This run uses the ASAP7 PDK with modified .lib files. The gates' delay, capacitance and power values were changed, so the results differ from those of the original ASAP7. The other PDK files (.lef, .gds, wire RC) are unchanged.

--- src/rtl/multi_timer_io_device.sv ---
// Up to three prescaled down-counting timers behind a 16-register I/O slot,
// with sticky write-1-to-clear expiry flags, a maskable interrupt and a cycle counter.
module multi_timer_io_device #(
    parameter int          NUM_TIMERS     = 3,
    parameter logic [15:0] PRESCALE_RESET = 16'd49999
) (
    input  logic                  clk,
    input  logic                  reset_n,
    input  logic                  device_select,
    input  logic [3:0]            register_offset,
    input  logic                  read_req,
    input  logic                  write_req,
    input  logic [15:0]           wdata,
    output logic [15:0]           rdata,
    output logic [NUM_TIMERS-1:0] timer_expired,
    output logic                  irq
);
    localparam logic [3:0]  OFF_STATUS   = 4'hC;
    localparam logic [3:0]  OFF_PRESCALE = 4'hD;
    localparam logic [3:0]  OFF_CYCLE    = 4'hE;
    localparam logic [3:0]  OFF_ID       = 4'hF;
    localparam logic [15:0] ID_VALUE     = {8'hA5, 6'd0, 2'(NUM_TIMERS)};

    logic                  wr_en;
    logic                  tick;
    logic [15:0]           presc_reg;
    logic [15:0]           presc_cnt_reg;
    logic [15:0]           cycle_reg;
    logic [NUM_TIMERS-1:0] status_reg;
    logic [NUM_TIMERS-1:0] expired_reg;
    logic [NUM_TIMERS-1:0] expire_now;
    logic [NUM_TIMERS-1:0] ie_vec;
    logic [NUM_TIMERS-1:0] clear_mask;

    // Four timer slots exist in the map; slots beyond NUM_TIMERS read as absent.
    logic [3:0]        present;
    logic [3:0][15:0]  count_q;
    logic [3:0][15:0]  reload_q;
    logic [3:0][2:0]   ctrl_q;

    logic [1:0] slot;
    logic [1:0] field;

    assign wr_en = write_req && device_select;
    assign tick  = (presc_cnt_reg == 16'd0);
    assign slot  = register_offset[3:2];
    assign field = register_offset[1:0];

    // Prescaler: a PRESCALE write restarts the period from the written value.
    always_ff @(posedge clk or negedge reset_n) begin
        if (!reset_n) begin
            presc_reg     <= PRESCALE_RESET;
            presc_cnt_reg <= PRESCALE_RESET;
        end else if (wr_en && (register_offset == OFF_PRESCALE)) begin
            presc_reg     <= wdata;
            presc_cnt_reg <= wdata;
        end else if (tick) begin
            presc_cnt_reg <= presc_reg;
        end else begin
            presc_cnt_reg <= presc_cnt_reg - 16'd1;
        end
    end

    always_ff @(posedge clk or negedge reset_n) begin
        if (!reset_n) begin
            cycle_reg <= '0;
        end else if (wr_en && (register_offset == OFF_CYCLE)) begin
            cycle_reg <= wdata;
        end else begin
            cycle_reg <= cycle_reg + 16'd1;
        end
    end

    genvar gi;
    generate
        for (gi = 0; gi < 4; gi++) begin : g_timer
            if (gi < NUM_TIMERS) begin : g_present
                localparam logic [3:0] BASE = 4'(4 * gi);

                logic [15:0] count_reg;
                logic [15:0] reload_reg;
                logic [2:0]  ctrl_reg;
                logic        count_wr;
                logic        reload_wr;
                logic        ctrl_wr;

                assign count_wr  = wr_en && (register_offset == BASE);
                assign reload_wr = wr_en && (register_offset == BASE + 4'd1);
                assign ctrl_wr   = wr_en && (register_offset == BASE + 4'd2);

                // A bus write to COUNT or CTRL pre-empts tick processing this cycle.
                assign expire_now[gi] = tick && ctrl_reg[0] && !count_wr && !ctrl_wr &&
                                        (count_reg <= 16'd1);

                always_ff @(posedge clk or negedge reset_n) begin
                    if (!reset_n) begin
                        count_reg  <= '0;
                        reload_reg <= '0;
                        ctrl_reg   <= '0;
                    end else begin
                        if (reload_wr) begin
                            reload_reg <= wdata;
                        end
                        if (count_wr || ctrl_wr) begin
                            if (count_wr) begin
                                count_reg <= wdata;
                            end
                            if (ctrl_wr) begin
                                ctrl_reg <= wdata[2:0];
                            end
                        end else if (tick && ctrl_reg[0]) begin
                            if (count_reg <= 16'd1) begin
                                if (ctrl_reg[1]) begin
                                    count_reg <= reload_reg;
                                end else begin
                                    count_reg   <= '0;
                                    ctrl_reg[0] <= 1'b0;
                                end
                            end else begin
                                count_reg <= count_reg - 16'd1;
                            end
                        end
                    end
                end

                assign present[gi]  = 1'b1;
                assign count_q[gi]  = count_reg;
                assign reload_q[gi] = reload_reg;
                assign ctrl_q[gi]   = ctrl_reg;
                assign ie_vec[gi]   = ctrl_reg[2];
            end else begin : g_absent
                assign present[gi]  = 1'b0;
                assign count_q[gi]  = '0;
                assign reload_q[gi] = '0;
                assign ctrl_q[gi]   = '0;
            end
        end
    endgenerate

    assign clear_mask = (wr_en && (register_offset == OFF_STATUS)) ?
                        wdata[NUM_TIMERS-1:0] : '0;

    // Setting after clearing lets a same-cycle expiry beat the W1C.
    always_ff @(posedge clk or negedge reset_n) begin
        if (!reset_n) begin
            status_reg  <= '0;
            expired_reg <= '0;
        end else begin
            status_reg  <= (status_reg & ~clear_mask) | expire_now;
            expired_reg <= expire_now;
        end
    end

    assign timer_expired = expired_reg;
    assign irq           = |(status_reg & ie_vec);

    always_comb begin
        rdata = 16'h0000;
        if (read_req && device_select) begin
            rdata = 16'hFFFF;
            case (register_offset)
                OFF_STATUS:   rdata = 16'(status_reg);
                OFF_PRESCALE: rdata = presc_reg;
                OFF_CYCLE:    rdata = cycle_reg;
                OFF_ID:       rdata = ID_VALUE;
                default: begin
                    if (present[slot]) begin
                        case (field)
                            2'd0:    rdata = count_q[slot];
                            2'd1:    rdata = reload_q[slot];
                            2'd2:    rdata = {13'd0, ctrl_q[slot]};
                            default: rdata = 16'hFFFF;
                        endcase
                    end
                end
            endcase
        end
    end

endmodule

--- config.mk ---
export PLATFORM = asap7
export DESIGN_NAME = multi_timer_io_device
export DESIGN_NICKNAME = d
export VERILOG_FILES = /design/src/rtl/multi_timer_io_device.sv
export SDC_FILE = /design/constraint.sdc
export NUM_CORES = 1
export LEC_CHECK = 0
export BC_NLDM_LIB_FILES = /design/modified/asap7sc7p5t_AO_RVT_FF_nldm_211120.lib /design/modified/asap7sc7p5t_INVBUF_RVT_FF_nldm_220122.lib /design/modified/asap7sc7p5t_OA_RVT_FF_nldm_211120.lib /design/modified/asap7sc7p5t_SIMPLE_RVT_FF_nldm_211120.lib /design/modified/asap7sc7p5t_SEQ_RVT_FF_nldm_220123.lib
export BUFFER_PORTS_ARGS = -buffer_cell BUFx4_ASAP7_75t_R
export CAP_MARGIN = 20
export CORE_UTILIZATION = 55
export CORNER = BC
export DETAILED_ROUTE_END_ITERATION = 12
export MAX_ROUTING_LAYER = M5
export PLACE_DENSITY = 0.8
export SKIP_CTS_REPAIR_TIMING = 1
export SLEW_MARGIN = 20
export SYNTH_ARGS = -nofsm -noshare
export SYNTH_HDL_FRONTEND = slang
export SYNTH_SLANG_ARGS = --single-unit
--- constraint.sdc ---
# times in ps, capacitances in fF
create_clock -name clk -period 380 [get_ports clk]
set_clock_uncertainty 15 [all_clocks]
set_input_delay 0 -clock clk [delete_from_list [all_inputs] [get_ports clk]]
set_output_delay 0 -clock clk [all_outputs]
set_load 1 [all_outputs]
--- asap7_excerpts/config.mk ---
# Some lines of asap7/config.mk
# A value set with ?= is a default, which the design's own settings replace.
export DONT_USE_CELLS          = *x1p*_ASAP7* *xp*_ASAP7*
export DONT_USE_CELLS          += SDF* ICG*
export PLACE_DENSITY ?= 0.60
export MIN_ROUTING_LAYER       ?= M2
export MIN_CLK_ROUTING_LAYER   ?= M4
export MAX_ROUTING_LAYER       ?= M7
--- asap7_excerpts/tech.lef ---
# Some lines of asap7/lef/asap7_tech_1x_201209.lef
LAYER M1
  TYPE ROUTING ;
  DIRECTION VERTICAL ;
  PITCH 0.036 ;
  WIDTH 0.018 ;
END M1
LAYER M2
  TYPE ROUTING ;
  DIRECTION HORIZONTAL ;
  WIDTH 0.018 ;
  PITCH 0.045 0.036 ;
END M2
LAYER M3
  TYPE ROUTING ;
  DIRECTION VERTICAL ;
  PITCH 0.036 ;
  WIDTH 0.018 ;
END M3
LAYER M4
  TYPE ROUTING ;
  DIRECTION HORIZONTAL ;
  PITCH 0.048 ;
  WIDTH 0.024 ;
END M4
LAYER M5
  TYPE ROUTING ;
  DIRECTION VERTICAL ;
  PITCH 0.048 ;
  WIDTH 0.024 ;
END M5
LAYER M6
  TYPE ROUTING ;
  DIRECTION HORIZONTAL ;
  PITCH 0.064 ;
  WIDTH 0.032 ;
END M6
LAYER M7
  TYPE ROUTING ;
  DIRECTION VERTICAL ;
  PITCH 0.064 ;
  WIDTH 0.032 ;
  TYPE ROUTING ;
  DIRECTION VERTICAL ;
END M7
# Some lines of asap7/lef/asap7sc7p5t_28_R_1x_220121a.lef
SITE asap7sc7p5t
  CLASS CORE ;
  SIZE 0.054 BY 0.270 ;
END asap7sc7p5t
--- asap7_excerpts/setRC.tcl ---
# Some lines of asap7/setRC.tcl
# Resistance in kohm and capacitance in fF, per um of wire. Final timing uses extracted values instead.
set_layer_rc -layer M2 -resistance 4.62311E-02 -capacitance 1.84542E-01
set_layer_rc -layer M3 -resistance 3.63251E-02 -capacitance 1.53955E-01
set_layer_rc -layer M4 -resistance 2.03083E-02 -capacitance 1.89434E-01
set_layer_rc -layer M5 -resistance 1.93005E-02 -capacitance 1.71593E-01
set_layer_rc -layer M6 -resistance 1.18619E-02 -capacitance 1.76146E-01
set_layer_rc -layer M7 -resistance 1.25311E-02 -capacitance 1.47030E-01
set_wire_rc -signal -resistance 3.23151E-02 -capacitance 1.73323E-01
set_wire_rc -clock -resistance 5.13971E-02 -capacitance 1.44549E-01
--- asap7_excerpts/modified/cells.lib ---
/* modified .lib: these are not the original PDK's values */
/* Excerpt of the modified library that the flow read. Cells: for some kinds of gate, the type with
   the most instances after synthesis. It also covers part of the worst setup path after synthesis.
   Some of that path's arcs have their delay table, with only the index points near the path's slews
   and loads. Where several tables fit an arc's edges, the slowest sets its delay; tables that set
   no delay on this path are left out. The other tables are samples, cut to their first index
   points. All files have the units and conditions of the first. Everything else is left out. */
/* /design/modified/asap7sc7p5t_AO_RVT_FF_nldm_211120.lib (modified) */
library (asap7sc7p5t_AO_RVT_FF_nldm_211120) {
  delay_model : table_lookup;
  capacitive_load_unit (1,ff);
  leakage_power_unit : "1pW";
  time_unit : "1ps";
  voltage_unit : "1V";
  nom_voltage : 0.77;
  lu_table_template (delay_template_7x7_x1) {
    variable_1 : input_net_transition;
    variable_2 : total_output_net_capacitance;
  }
  cell (AO21x1_ASAP7_75t_R) {
    area : 0.08748;
    leakage_power () {
      value : 148.447;
    }
    pin (Y) {
      direction : output;
      function : "(A1 * A2) + (B)";
      timing () {
        related_pin : "A1";
        timing_sense : positive_unate;
        timing_type : combinational;
        cell_rise (delay_template_7x7_x1) {
          index_1 ("5, 10, 20");
          index_2 ("0.72, 1.44");
          values ( \
            "8.24469, 9.76565", \
            "8.83174, 10.3552", \
            "9.80371, 11.355" \
          );
        }
      }
    }
    pin (A1) {
      direction : input;
      capacitance : 0.682009;
    }
    pin (A2) {
      direction : input;
      capacitance : 0.69759;
    }
    pin (B) {
      direction : input;
      capacitance : 0.697909;
    }
  }
}
/* /design/modified/asap7sc7p5t_INVBUF_RVT_FF_nldm_220122.lib (modified) */
library (asap7sc7p5t_INVBUF_RVT_FF_nldm_211120) {
  lu_table_template (delay_template_7x7_x1) {
    variable_1 : input_net_transition;
    variable_2 : total_output_net_capacitance;
  }
  cell (BUFx2_ASAP7_75t_R) {
    area : 0.0729;
    leakage_power () {
      value : 119.161;
    }
    pin (Y) {
      direction : output;
      function : "A";
      timing () {
        related_pin : "A";
        timing_sense : positive_unate;
        timing_type : combinational;
        cell_rise (delay_template_7x7_x1) {
          index_1 ("10, 20, 40");
          index_2 ("5.76, 11.52, 23.04");
          values ( \
            "24.1112, 33.1112, 50.802", \
            "27.2523, 36.251, 53.9544", \
            "31.6572, 40.7418, 58.4529" \
          );
        }
      }
    }
    pin (A) {
      direction : input;
      capacitance : 0.605894;
    }
  }
  cell (INVx1_ASAP7_75t_R) {
    area : 0.04374;
    leakage_power () {
      value : 52.5121;
    }
    pin (Y) {
      direction : output;
      function : "!A";
      timing () {
        related_pin : "A";
        timing_sense : negative_unate;
        timing_type : combinational;
        cell_rise (delay_template_7x7_x1) {
          index_1 ("5, 10");
          index_2 ("0.72, 1.44, 2.88");
          values ( \
            "4.7877, 6.60815, 10.1729", \
            "6.15016, 8.15834, 11.707" \
          );
        }
      }
    }
    pin (A) {
      direction : input;
      capacitance : 0.847808;
    }
  }
}
/* /design/modified/asap7sc7p5t_OA_RVT_FF_nldm_211120.lib (modified) */
library (asap7sc7p5t_OA_RVT_FF_nldm_211120) {
  lu_table_template (delay_template_7x7_x1) {
    variable_1 : input_net_transition;
    variable_2 : total_output_net_capacitance;
  }
  power_lut_template (power_template_7x7_x1) {
    variable_1 : input_transition_time;
    variable_2 : total_output_net_capacitance;
  }
  cell (OA21x2_ASAP7_75t_R) {
    area : 0.10206;
    leakage_power () {
      value : 176.406;
    }
    pin (Y) {
      direction : output;
      function : "(A1 * B) + (A2 * B)";
      timing () {
        related_pin : "A2";
        timing_sense : positive_unate;
        timing_type : combinational;
        cell_rise (delay_template_7x7_x1) {
          index_1 ("5, 10");
          index_2 ("1.44, 2.88");
          values ( \
            "12.78, 14.9131", \
            "13.9378, 16.0705" \
          );
        }
      }
      timing () {
        related_pin : "B";
        timing_sense : positive_unate;
        timing_type : combinational;
        when : "(A1 * !A2)";
        cell_rise (delay_template_7x7_x1) {
          index_1 ("20, 40");
          index_2 ("1.44, 2.88");
          values ( \
            "15.9025, 18.0409", \
            "18.2389, 20.4331" \
          );
        }
      }
      internal_power () {
        related_pin : "B";
        when : "(!A1 * A2)";
        rise_power (power_template_7x7_x1) {
          index_1 ("5, 10");
          index_2 ("1.44, 2.88");
          values ( \
            "0.163614, 0.171186", \
            "0.159168, 0.166237" \
          );
        }
      }
    }
    pin (A1) {
      direction : input;
      capacitance : 0.649275;
    }
    pin (A2) {
      direction : input;
      capacitance : 0.680915;
    }
    pin (B) {
      direction : input;
      capacitance : 0.668137;
    }
  }
}
/* /design/modified/asap7sc7p5t_SIMPLE_RVT_FF_nldm_211120.lib (modified) */
library (asap7sc7p5t_SIMPLE_RVT_FF_nldm_250407) {
  lu_table_template (delay_template_7x7) {
    variable_1 : input_net_transition;
    variable_2 : total_output_net_capacitance;
  }
  power_lut_template (power_template_7x7) {
    variable_1 : input_transition_time;
    variable_2 : total_output_net_capacitance;
  }
  cell (AND3x1_ASAP7_75t_R) {
    area : 0.08748;
    cell_leakage_power : 188.933;
    leakage_power () {
      value : 188.933;
    }
    pin (Y) {
      direction : output;
      function : "(A * B * C)";
    }
    pin (A) {
      direction : input;
      capacitance : 0.725187;
    }
    pin (B) {
      direction : input;
      capacitance : 0.679816;
    }
    pin (C) {
      direction : input;
      capacitance : 0.716413;
    }
  }
  cell (AND4x1_ASAP7_75t_R) {
    area : 0.10206;
    pin (Y) {
      direction : output;
      function : "(A * B * C * D)";
      timing () {
        related_pin : "C";
        timing_sense : positive_unate;
        timing_type : combinational;
        cell_rise (delay_template_7x7) {
          index_1 ("40, 80");
          index_2 ("2.88, 5.76");
          values ( \
            "34.1966, 42.889", \
            "37.9051, 46.6829" \
          );
        }
      }
    }
    pin (A) {
      direction : input;
      capacitance : 0.729925;
    }
    pin (B) {
      direction : input;
      capacitance : 0.681383;
    }
    pin (C) {
      direction : input;
      capacitance : 0.679443;
    }
    pin (D) {
      direction : input;
      capacitance : 0.699362;
    }
  }
  cell (NAND2x1_ASAP7_75t_R) {
    area : 0.08748;
    cell_leakage_power : 138.743;
    leakage_power () {
      value : 138.743;
    }
    pin (Y) {
      direction : output;
      function : "(!A) + (!B)";
      timing () {
        related_pin : "A";
        timing_sense : negative_unate;
        timing_type : combinational;
        cell_rise (delay_template_7x7) {
          index_1 ("5, 10");
          index_2 ("0.72, 1.44, 2.88");
          values ( \
            "7.91004, 9.95234, 13.9223", \
            "9.58186, 11.6364, 15.6333" \
          );
        }
      }
      internal_power () {
        related_pin : "B";
        rise_power (power_template_7x7) {
          index_1 ("5, 10, 20");
          index_2 ("0.72, 1.44");
          values ( \
            "0.235683, 0.257677", \
            "0.214957, 0.234039", \
            "0.207629, 0.219045" \
          );
        }
      }
    }
    pin (A) {
      direction : input;
      capacitance : 1.2732;
    }
    pin (B) {
      direction : input;
      capacitance : 1.27505;
    }
  }
  cell (NOR2x1_ASAP7_75t_R) {
    area : 0.08748;
    cell_leakage_power : 92.6633;
    leakage_power () {
      value : 92.6633;
    }
    pin (Y) {
      direction : output;
      function : "(!A * !B)";
      timing () {
        related_pin : "A";
        timing_sense : negative_unate;
        timing_type : combinational;
        cell_rise (delay_template_7x7) {
          index_1 ("5, 10");
          index_2 ("0.72, 1.44, 2.88");
          values ( \
            "6.79579, 8.68784, 12.3885", \
            "8.01646, 9.9689, 13.688" \
          );
        }
      }
    }
    pin (A) {
      direction : input;
      capacitance : 1.29643;
    }
    pin (B) {
      direction : input;
      capacitance : 1.31399;
    }
  }
  cell (OR2x2_ASAP7_75t_R) {
    area : 0.08748;
    cell_leakage_power : 209.326;
    leakage_power () {
      value : 209.326;
    }
    pin (Y) {
      direction : output;
      function : "(A) + (B)";
      timing () {
        related_pin : "A";
        timing_sense : positive_unate;
        timing_type : combinational;
        cell_rise (delay_template_7x7) {
          index_1 ("5, 10");
          index_2 ("1.44, 2.88");
          values ( \
            "16.5691, 19.3012", \
            "18.3795, 21.1046" \
          );
        }
      }
    }
    pin (A) {
      direction : input;
      capacitance : 0.763578;
    }
    pin (B) {
      direction : input;
      capacitance : 0.760816;
    }
  }
  cell (TIEHIx1_ASAP7_75t_R) {
    area : 0.04374;
    cell_leakage_power : 1.55672;
    leakage_power () {
      value : 1.55672;
    }
    pin (H) {
      direction : output;
      function : "1";
    }
  }
  cell (XNOR2x2_ASAP7_75t_R) {
    area : 0.16038;
    cell_leakage_power : 276.313;
    leakage_power () {
      value : 276.313;
    }
    pin (Y) {
      direction : output;
      function : "(A * B) + (!A * !B)";
      timing () {
        related_pin : "A";
        timing_sense : non_unate;
        timing_type : combinational;
        cell_rise (delay_template_7x7) {
          index_1 ("5, 10");
          index_2 ("1.44, 2.88, 5.76");
          values ( \
            "18.6618, 20.7024, 24.3662", \
            "19.7016, 21.7472, 25.4072" \
          );
        }
      }
    }
    pin (A) {
      direction : input;
      capacitance : 1.56925;
    }
    pin (B) {
      direction : input;
      capacitance : 1.47079;
    }
  }
}
/* /design/modified/asap7sc7p5t_SEQ_RVT_FF_nldm_220123.lib (modified) */
library (asap7sc7p5t_SEQ_RVT_FF_nldm_220123) {
  lu_table_template (delay_template_7x7) {
    variable_1 : input_net_transition;
    variable_2 : total_output_net_capacitance;
  }
  power_lut_template (passive_power_template_7x1) {
    variable_1 : input_transition_time;
  }
  cell (DFFASRHQNx1_ASAP7_75t_R) {
    area : 0.37908;
    leakage_power () {
      value : 257.406;
    }
    pin (QN) {
      direction : output;
      function : "IQN";
      timing () {
        related_pin : "CLK";
        timing_sense : non_unate;
        timing_type : rising_edge;
        cell_rise (delay_template_7x7) {
          index_1 ("5, 10");
          index_2 ("2.88, 5.76, 11.52");
          values ( \
            "55.1034, 66.6202, 86.2112", \
            "56.9217, 68.4362, 88.0712" \
          );
        }
      }
    }
    pin (CLK) {
      direction : input;
      capacitance : 0.679255;
      internal_power () {
        when : "(!D * !RESETN * !SETN * !QN)";
        rise_power (passive_power_template_7x1) {
          index_1 ("5, 10, 20");
          values ( \
            "0.24753, 0.243948, 0.240479" \
          );
        }
      }
    }
    pin (D) {
      direction : input;
      capacitance : 0.841629;
    }
    pin (RESETN) {
      direction : input;
      capacitance : 1.08393;
    }
    pin (SETN) {
      direction : input;
      capacitance : 1.57202;
    }
    ff (IQN,IQNN) {
      clear : "!SETN";
      clocked_on : "CLK";
      next_state : "!D";
      preset : "!RESETN";
    }
  }
}
The following results are with the modified .lib, not the original.
; ---- Word level (Yosys, flattened, before mapping)
; Index checks and enable logic that the tools add are counted.
[classes]
n_addsub = 5
n_lt_le_gt_ge = 4
n_eq_ne = 23
muxes = 46
bitwise_logic = 4
reduce_logical = 54
[ops]
columns = cell, n
row1 = $mux W16, 22
row2 = $bmux W16 S2, 2
row3 = $pmux W16 S4, 1
row4 = $sub A16 B1 Y16 const B, 4
row5 = $le A16 B1 Y1 const B, 3
row6 = $pmux W16 S3, 1
row7 = $eq A4 B4 Y1 const B, 7
row8 = $logic_and A1 B1 Y1, 26
row9 = $add A16 B1 Y16 const B, 1
row10 = $logic_not A16 Y1, 1
row11 = $mux W1, 16
row12 = $eq A4 B3 Y1 const B, 3
row13 = $ne A2 B2 Y1 const B, 6
row14 = $reduce_and A2 Y1, 6
row15 = $reduce_and A4 Y1, 3
row16 = $reduce_bool A2 Y1, 6
row17 = $and A3 B3 Y3, 2
row18 = $bmux W3 S2, 1
row19 = $logic_not A1 Y1, 6
row20 = $mux W3, 2
row21 = $ne A2 B1 Y1 const B, 3
row22 = $eq A4 B1 Y1 const B, 1
row23 = $eq A4 B2 Y1 const B, 1
row24 = $logic_not A4 Y1, 1
row25 = 9 further kinds, 11
[word_totals]
reg_bits = 159
in_bits = 25
out_inout_bits = 20
word_cells = 153

; ---- Longest topological paths before layout
[logic_depth]
word_depth = 7
mapped_depth = 9
mapped_depth_nobuf = 6

; ---- Worst setup path before layout
; No wires, ideal clock.
[synth_timing]
path_type = register to register
start = register presc_cnt_reg[0]
end = register g_timer[2].g_present.count_reg[9]
setup_time_ps = 17.4
t_arrival_ps = 244.9
t_required_ps = 347.6
path_slack_ps = 102.7
stages_incl_launch_ff = 8
n_path_buf = 1
period_less_slack_ps = 277.3
cell_sequence = DFFASRHQNx1 AND4x1 AND5x2 AND3x1 OA21x2 BUFx2 OA21x2 OA21x2
[synth_between]
elab_chain_len = 4
[synth_rtl]
columns = element, line
row1 = "start, declared", 27  ; logic [15:0] presc_cnt_reg;
row2 = "start signal, assigned", 56  ; presc_cnt_reg <= wdata;
row3 = "start signal, assigned", 58  ; presc_cnt_reg <= presc_reg;
row4 = "start signal, assigned", 60  ; presc_cnt_reg <= presc_cnt_reg - 16'd1;
row5 = $logic_not A16 Y1, 45  ; assign tick = (presc_cnt_reg == 16'd0);
row6 = $logic_and A1 B1 Y1, 111  ; end else if (tick && ctrl_reg[0]) begin
row7 = $reduce_bool A2 Y1 (no line), -
row8 = $reduce_and A2 Y1 (no line), -
row9 = "end signal, assigned", 106  ; count_reg <= wdata;
row10 = "end signal, assigned", 114  ; count_reg <= reload_reg;
row11 = "end signal, assigned", 120  ; count_reg <= count_reg - 16'd1;
row12 = "end, declared", 80  ; logic [15:0] count_reg;
; No other way between the ends.
; A chain may end at the register's enable or synchronous reset.

; ---- Final worst setup path
[layout_timing]
start = register presc_cnt_reg[0]
end = register g_timer[0].g_present.count_reg[10]
[layout_between]
elab_chain_len = 4
[layout_rtl]
columns = element, line
row1 = $logic_not A16 Y1, 45
row2 = $logic_and A1 B1 Y1, 111
row3 = $reduce_bool A2 Y1 (no line), -
row4 = $reduce_and A2 Y1 (no line), -
row5 = "end signal, assigned", 106
row6 = "end signal, assigned", 114
row7 = "end signal, assigned", 120
row8 = "end, declared", 80
; No other way between the ends.

; ---- Cells and area after synthesis, for the excerpt's cell types
[synth_cell_usage]
columns = cell_type, n, total_area_um2
row1 = DFFASRHQNx1, 159, 60.274
row2 = NAND2x1, 98, 8.573
row3 = BUFx2, 93, 6.780
row4 = AO21x1, 88, 7.698
row5 = OA21x2, 79, 8.063
row6 = INVx1, 77, 3.368
row7 = AND3x1, 54, 4.724
row8 = NOR2x1, 45, 3.937
row9 = OR2x2, 39, 3.412
row10 = AND4x1, 29, 2.960
row11 = XNOR2x2, 15, 2.406
row12 = TIEHIx1, 1, 0.044
row13 = other types (26), 383, 46.292
row14 = all cells, 1160, 158.528

; ---- Slew, load and delay along the worst setup path after synthesis
; No wires, ideal clock.
[synth_path_start]
path_type = register to register
launch_clk_at_ps = 0.0
[synth_path_arcs]
columns = cell_type, arc, edges, input_slew_ps, load_fF, cell_delay_ps
row1 = DFFASRHQNx1, CLK -> QN, rise -> rise, 0.0, 4.95, 61.6
row2 = AND4x1, C -> Y, rise -> rise, 46.7, 3.96, 38.1
row3 = AND5x2, E -> Y, rise -> rise, 30.4, 8.18, 43.5
row4 = AND3x1, B -> Y, rise -> rise, 32.9, 3.13, 29.8
row5 = OA21x2, A1 -> Y, rise -> rise, 23.7, 2.68, 19.4
row6 = BUFx2, A -> Y, rise -> rise, 10.7, 6.27, 25.1
row7 = OA21x2, B -> Y, rise -> rise, 24.9, 0.68, 15.3
row8 = OA21x2, A2 -> Y, rise -> rise, 5.8, 0.84, 12.1
[synth_capture]
t_arrival_ps = 244.9
t_required_ps = 347.6
path_slack_ps = 102.7

The following results are with the modified .lib, not the original.
==> metrics.txt <==
Avg Inst Size Synth=0.137 µm²; largest family of logic cells by synthesized area=compound AO/OA/AOI/OAI gates; Design Area, Final=184 µm²; Num CTS Buffers=17; # nets final=1452; worst-path maximum fanout=32; kind of start point of the critical path=flip-flop; per-cell routed wire length=2.86 µm; Final Max Slew Viols=0; DR DRC count=0; I/O Buffers=44; # rows=62; Antenna Violating Nets Remaining=0; Synth Cell Area=159 µm²; XOR/XNOR Fraction of Synth Area=3.04%; Final Hold Fails=1; vias in the first global route=10500; #FFs+latches synth=159; worst vdd ir=4700 µV; Die Y=19.0 µm; CTS sink count=159; die area=360 µm²; post-synthesis compound-gate area fraction=30.0%; FF-to-FF Start=presc_cnt_reg[0]; Clk pin slew, worst setup/hold paths=24 ps; most frequent cell after synthesis=DFFASRHQNx1; first-pass GRT wire length=6200 µm; top post-synthesis cells by count=DFFASRHQNx1, NAND2x1, BUFx2, AO21x1, OA21x2; adder-cell share of the synthesized area=0%; pin count of the biggest net entering global routing=68; global route overflow=0; Worst Path Arrival=375 ps; Max Cap Violations=0; M4 Usage GRT=4.88%; placed inst area=168 µm²; CTS tree=done; pwr dens=12200 nW/µm²; CP required=426 ps; final worst path period share=86.6%; internal power=1.17 mW; DR iter-0 viols=554; FF-to-FF setup slack=51 ps; Vias=13400; Critical Path Sink Type=flip-flop; sequential area share after synthesis=38.0%; post-layout min period=329 ps; YS warnings=1; Final setup viols=0; P_leak=171 nW; Clock Power Share=27.4%; Total Routed Length=4480 µm; drt first pass iters=5; WHS=-0.479 ps; TNS Setup=0 ps; WL M3=2170 µm; latest clock arrival within the worst-skew pair=84 ps; failing checks=negative hold slack; ant diodes=0; clock tree buffer depth=2; root buffer cell=BUFx4; H-tree levels=4; Slew @ Worst Pin=198 ps; RSZ-0062 raised after global routing=false; Simple-Gate Fraction of Synth Area=21.5%; net switching share of the total power=47.6%; critical path class=flip-flop to flip-flop; top cells by area, synth=DFFASRHQNx1, NAND2x1, OA21x2; I/O Pins=45; share of cells above drive strength 1=34.4%; core area=283 µm²; worst rel slew slack=38.1%; Synth Instances=1160; most area-hungry cell type in the Yosys netlist=DFFASRHQNx1; FF-to-FF End=g_timer[0].g_present.count_reg[10]; min-delay worst type=input pin to asynchronous set/reset pin; initial core utilization=56.0%; combinational group share of total power=35.5%; post-DP HPWL=3000 µm; Die Span X=19.0 µm; GRT Overall Usage=18.2%; M4 WL=789 µm; RePlAce Congestion=0.712; Via density=8.55; worst r2r path cells=7; area added between synthesis and finish=15.9%; GR peak layer=M2; sequential group share of total power=37.1%; predominant post-synthesis flop cell=DFFASRHQNx1; post-synth top area share=38.0%; NetSw=1.07 mW; Tot Pwr=2.24 mW; Distinct cells, synth=38; Fmax=3040 MHz; M2 wire length=1370 µm; M3 usage=26.6%; status=complete, but fails checks; post-synthesis async set-or-reset flop share=100%; FILL cells=1385; M2 Usage GRT=33.7%
[cells in the final DEF, fill, tap and decap left out, drive strengths merged, types with 6 or more instances in the layout]
| cell type | synthesis | final |
|---|---|---|
| AO21 | 88 | 88 |
| XOR2 | 15 | 15 |
| AO22 | 6 | 6 |
| INV | 79 | 86 |
| OAI21 | 54 | 54 |
| OR4 | 6 | 6 |
| AO32 | 26 | 26 |
| AO221 | 23 | 23 |
| OA211 | 57 | 57 |
| OR3 | 40 | 40 |
| DFFASRHQN | 159 | 159 |
| AND4 | 29 | 29 |
| OA222 | 9 | 9 |
| OR2 | 39 | 39 |
| AOI22 | 11 | 11 |
| AND3 | 54 | 54 |
| NOR2 | 45 | 45 |
| NAND2 | 98 | 98 |
| BUF | 107 | 215 |
| TIEHI | 1 | 159 |
| AOI21 | 21 | 21 |
| CKINVDC | 0 | 7 |
| AND2 | 40 | 40 |
| XNOR2 | 15 | 15 |
| AND5 | 12 | 12 |
| OA21 | 79 | 79 |
| OAI22 | 35 | 35 |
[cell families (layout without fill, tap and decap cells)]
logic type / Yosys count / in the layout
AOI/OAI and AO/OA: 415 / 415
xor gates and xnor gates: 30 / 30
other: 1 / 159
buffers and inverters: 186 / 308
and+or+nand+nor: 369 / 369
DFF: 159 / 159
[critical path, cell delays in order, from the launching register on]
cell and delay [ps]:
DFFASRHQNx1 70, AND4x1 40, AND5x2 46, NAND2x1 30
OAI22x1 19, BUFx6f 34, OAI21x1 16, OAI22x1 12
[stage by stage]
step	hold WS (ps)	instances	setup slack (ps)	util (%)
after floorplan	-45.7	1318	103	-
after global routing	1.82	1564	55.3	64.9
after detailed placement	7.73	1405	74.2	59.3
final	-0.479	1564	50.7	64.9
after global placement	11.2	1405	78.9	59.3
after CTS	-78.6	1437	62.6	61.6
[worst max-delay path by stage]
stage / from / depth (start not counted) / to
6_report: presc_cnt_reg[0] / 7 / g_timer[0].g_present.count_reg[10]
3_5_place_dp: presc_cnt_reg[0] / 6 / g_timer[1].g_present.count_reg[12]
5_1_grt: presc_cnt_reg[0] / 7 / g_timer[0].g_present.count_reg[0]
3_3_place_gp: presc_cnt_reg[0] / 6 / g_timer[1].g_present.count_reg[12]
2_1_floorplan: presc_cnt_reg[0] / 7 / g_timer[2].g_present.count_reg[9]
4_1_cts: g_timer[0].g_present.count_reg[1] / 7 / rdata[1]
[power groups by stage]
stage | combinational, mW | clock [mW] | sequential [mW]
after floorplan | 0.696 | 0 | 0.747
after global placement | 0.720 | 0 | 0.831
after detailed placement | 0.726 | 0 | 0.834
after CTS | 0.729 | 0.612 | 0.822
after global routing | 0.818 | 0.631 | 0.836
final | 0.795 | 0.613 | 0.831
[per-layer routing]
metal / vias up / share of wire [%]
M7: - / 0
M1: 4546 / -
M6: 0 / 0
M4: 140 / 18
M5: 0 / 3.4
M2: 7221 / 31
M3: 1467 / 48
[area by class of cell]
class                   instances  area [µm²]  area share [%]
clock buffers                  18        3.51            1.91
clock inverters                14        3.11            1.69
inverters                      79        3.48            1.90
multi-input cells             814        86.5            47.1
flip-flops and latches        159        60.3            32.8
well taps                     124        3.62            1.97
tie cells                     159        6.95            3.79
repair buffers                197        16.3            8.85
(Power assumes the default switching activity.)
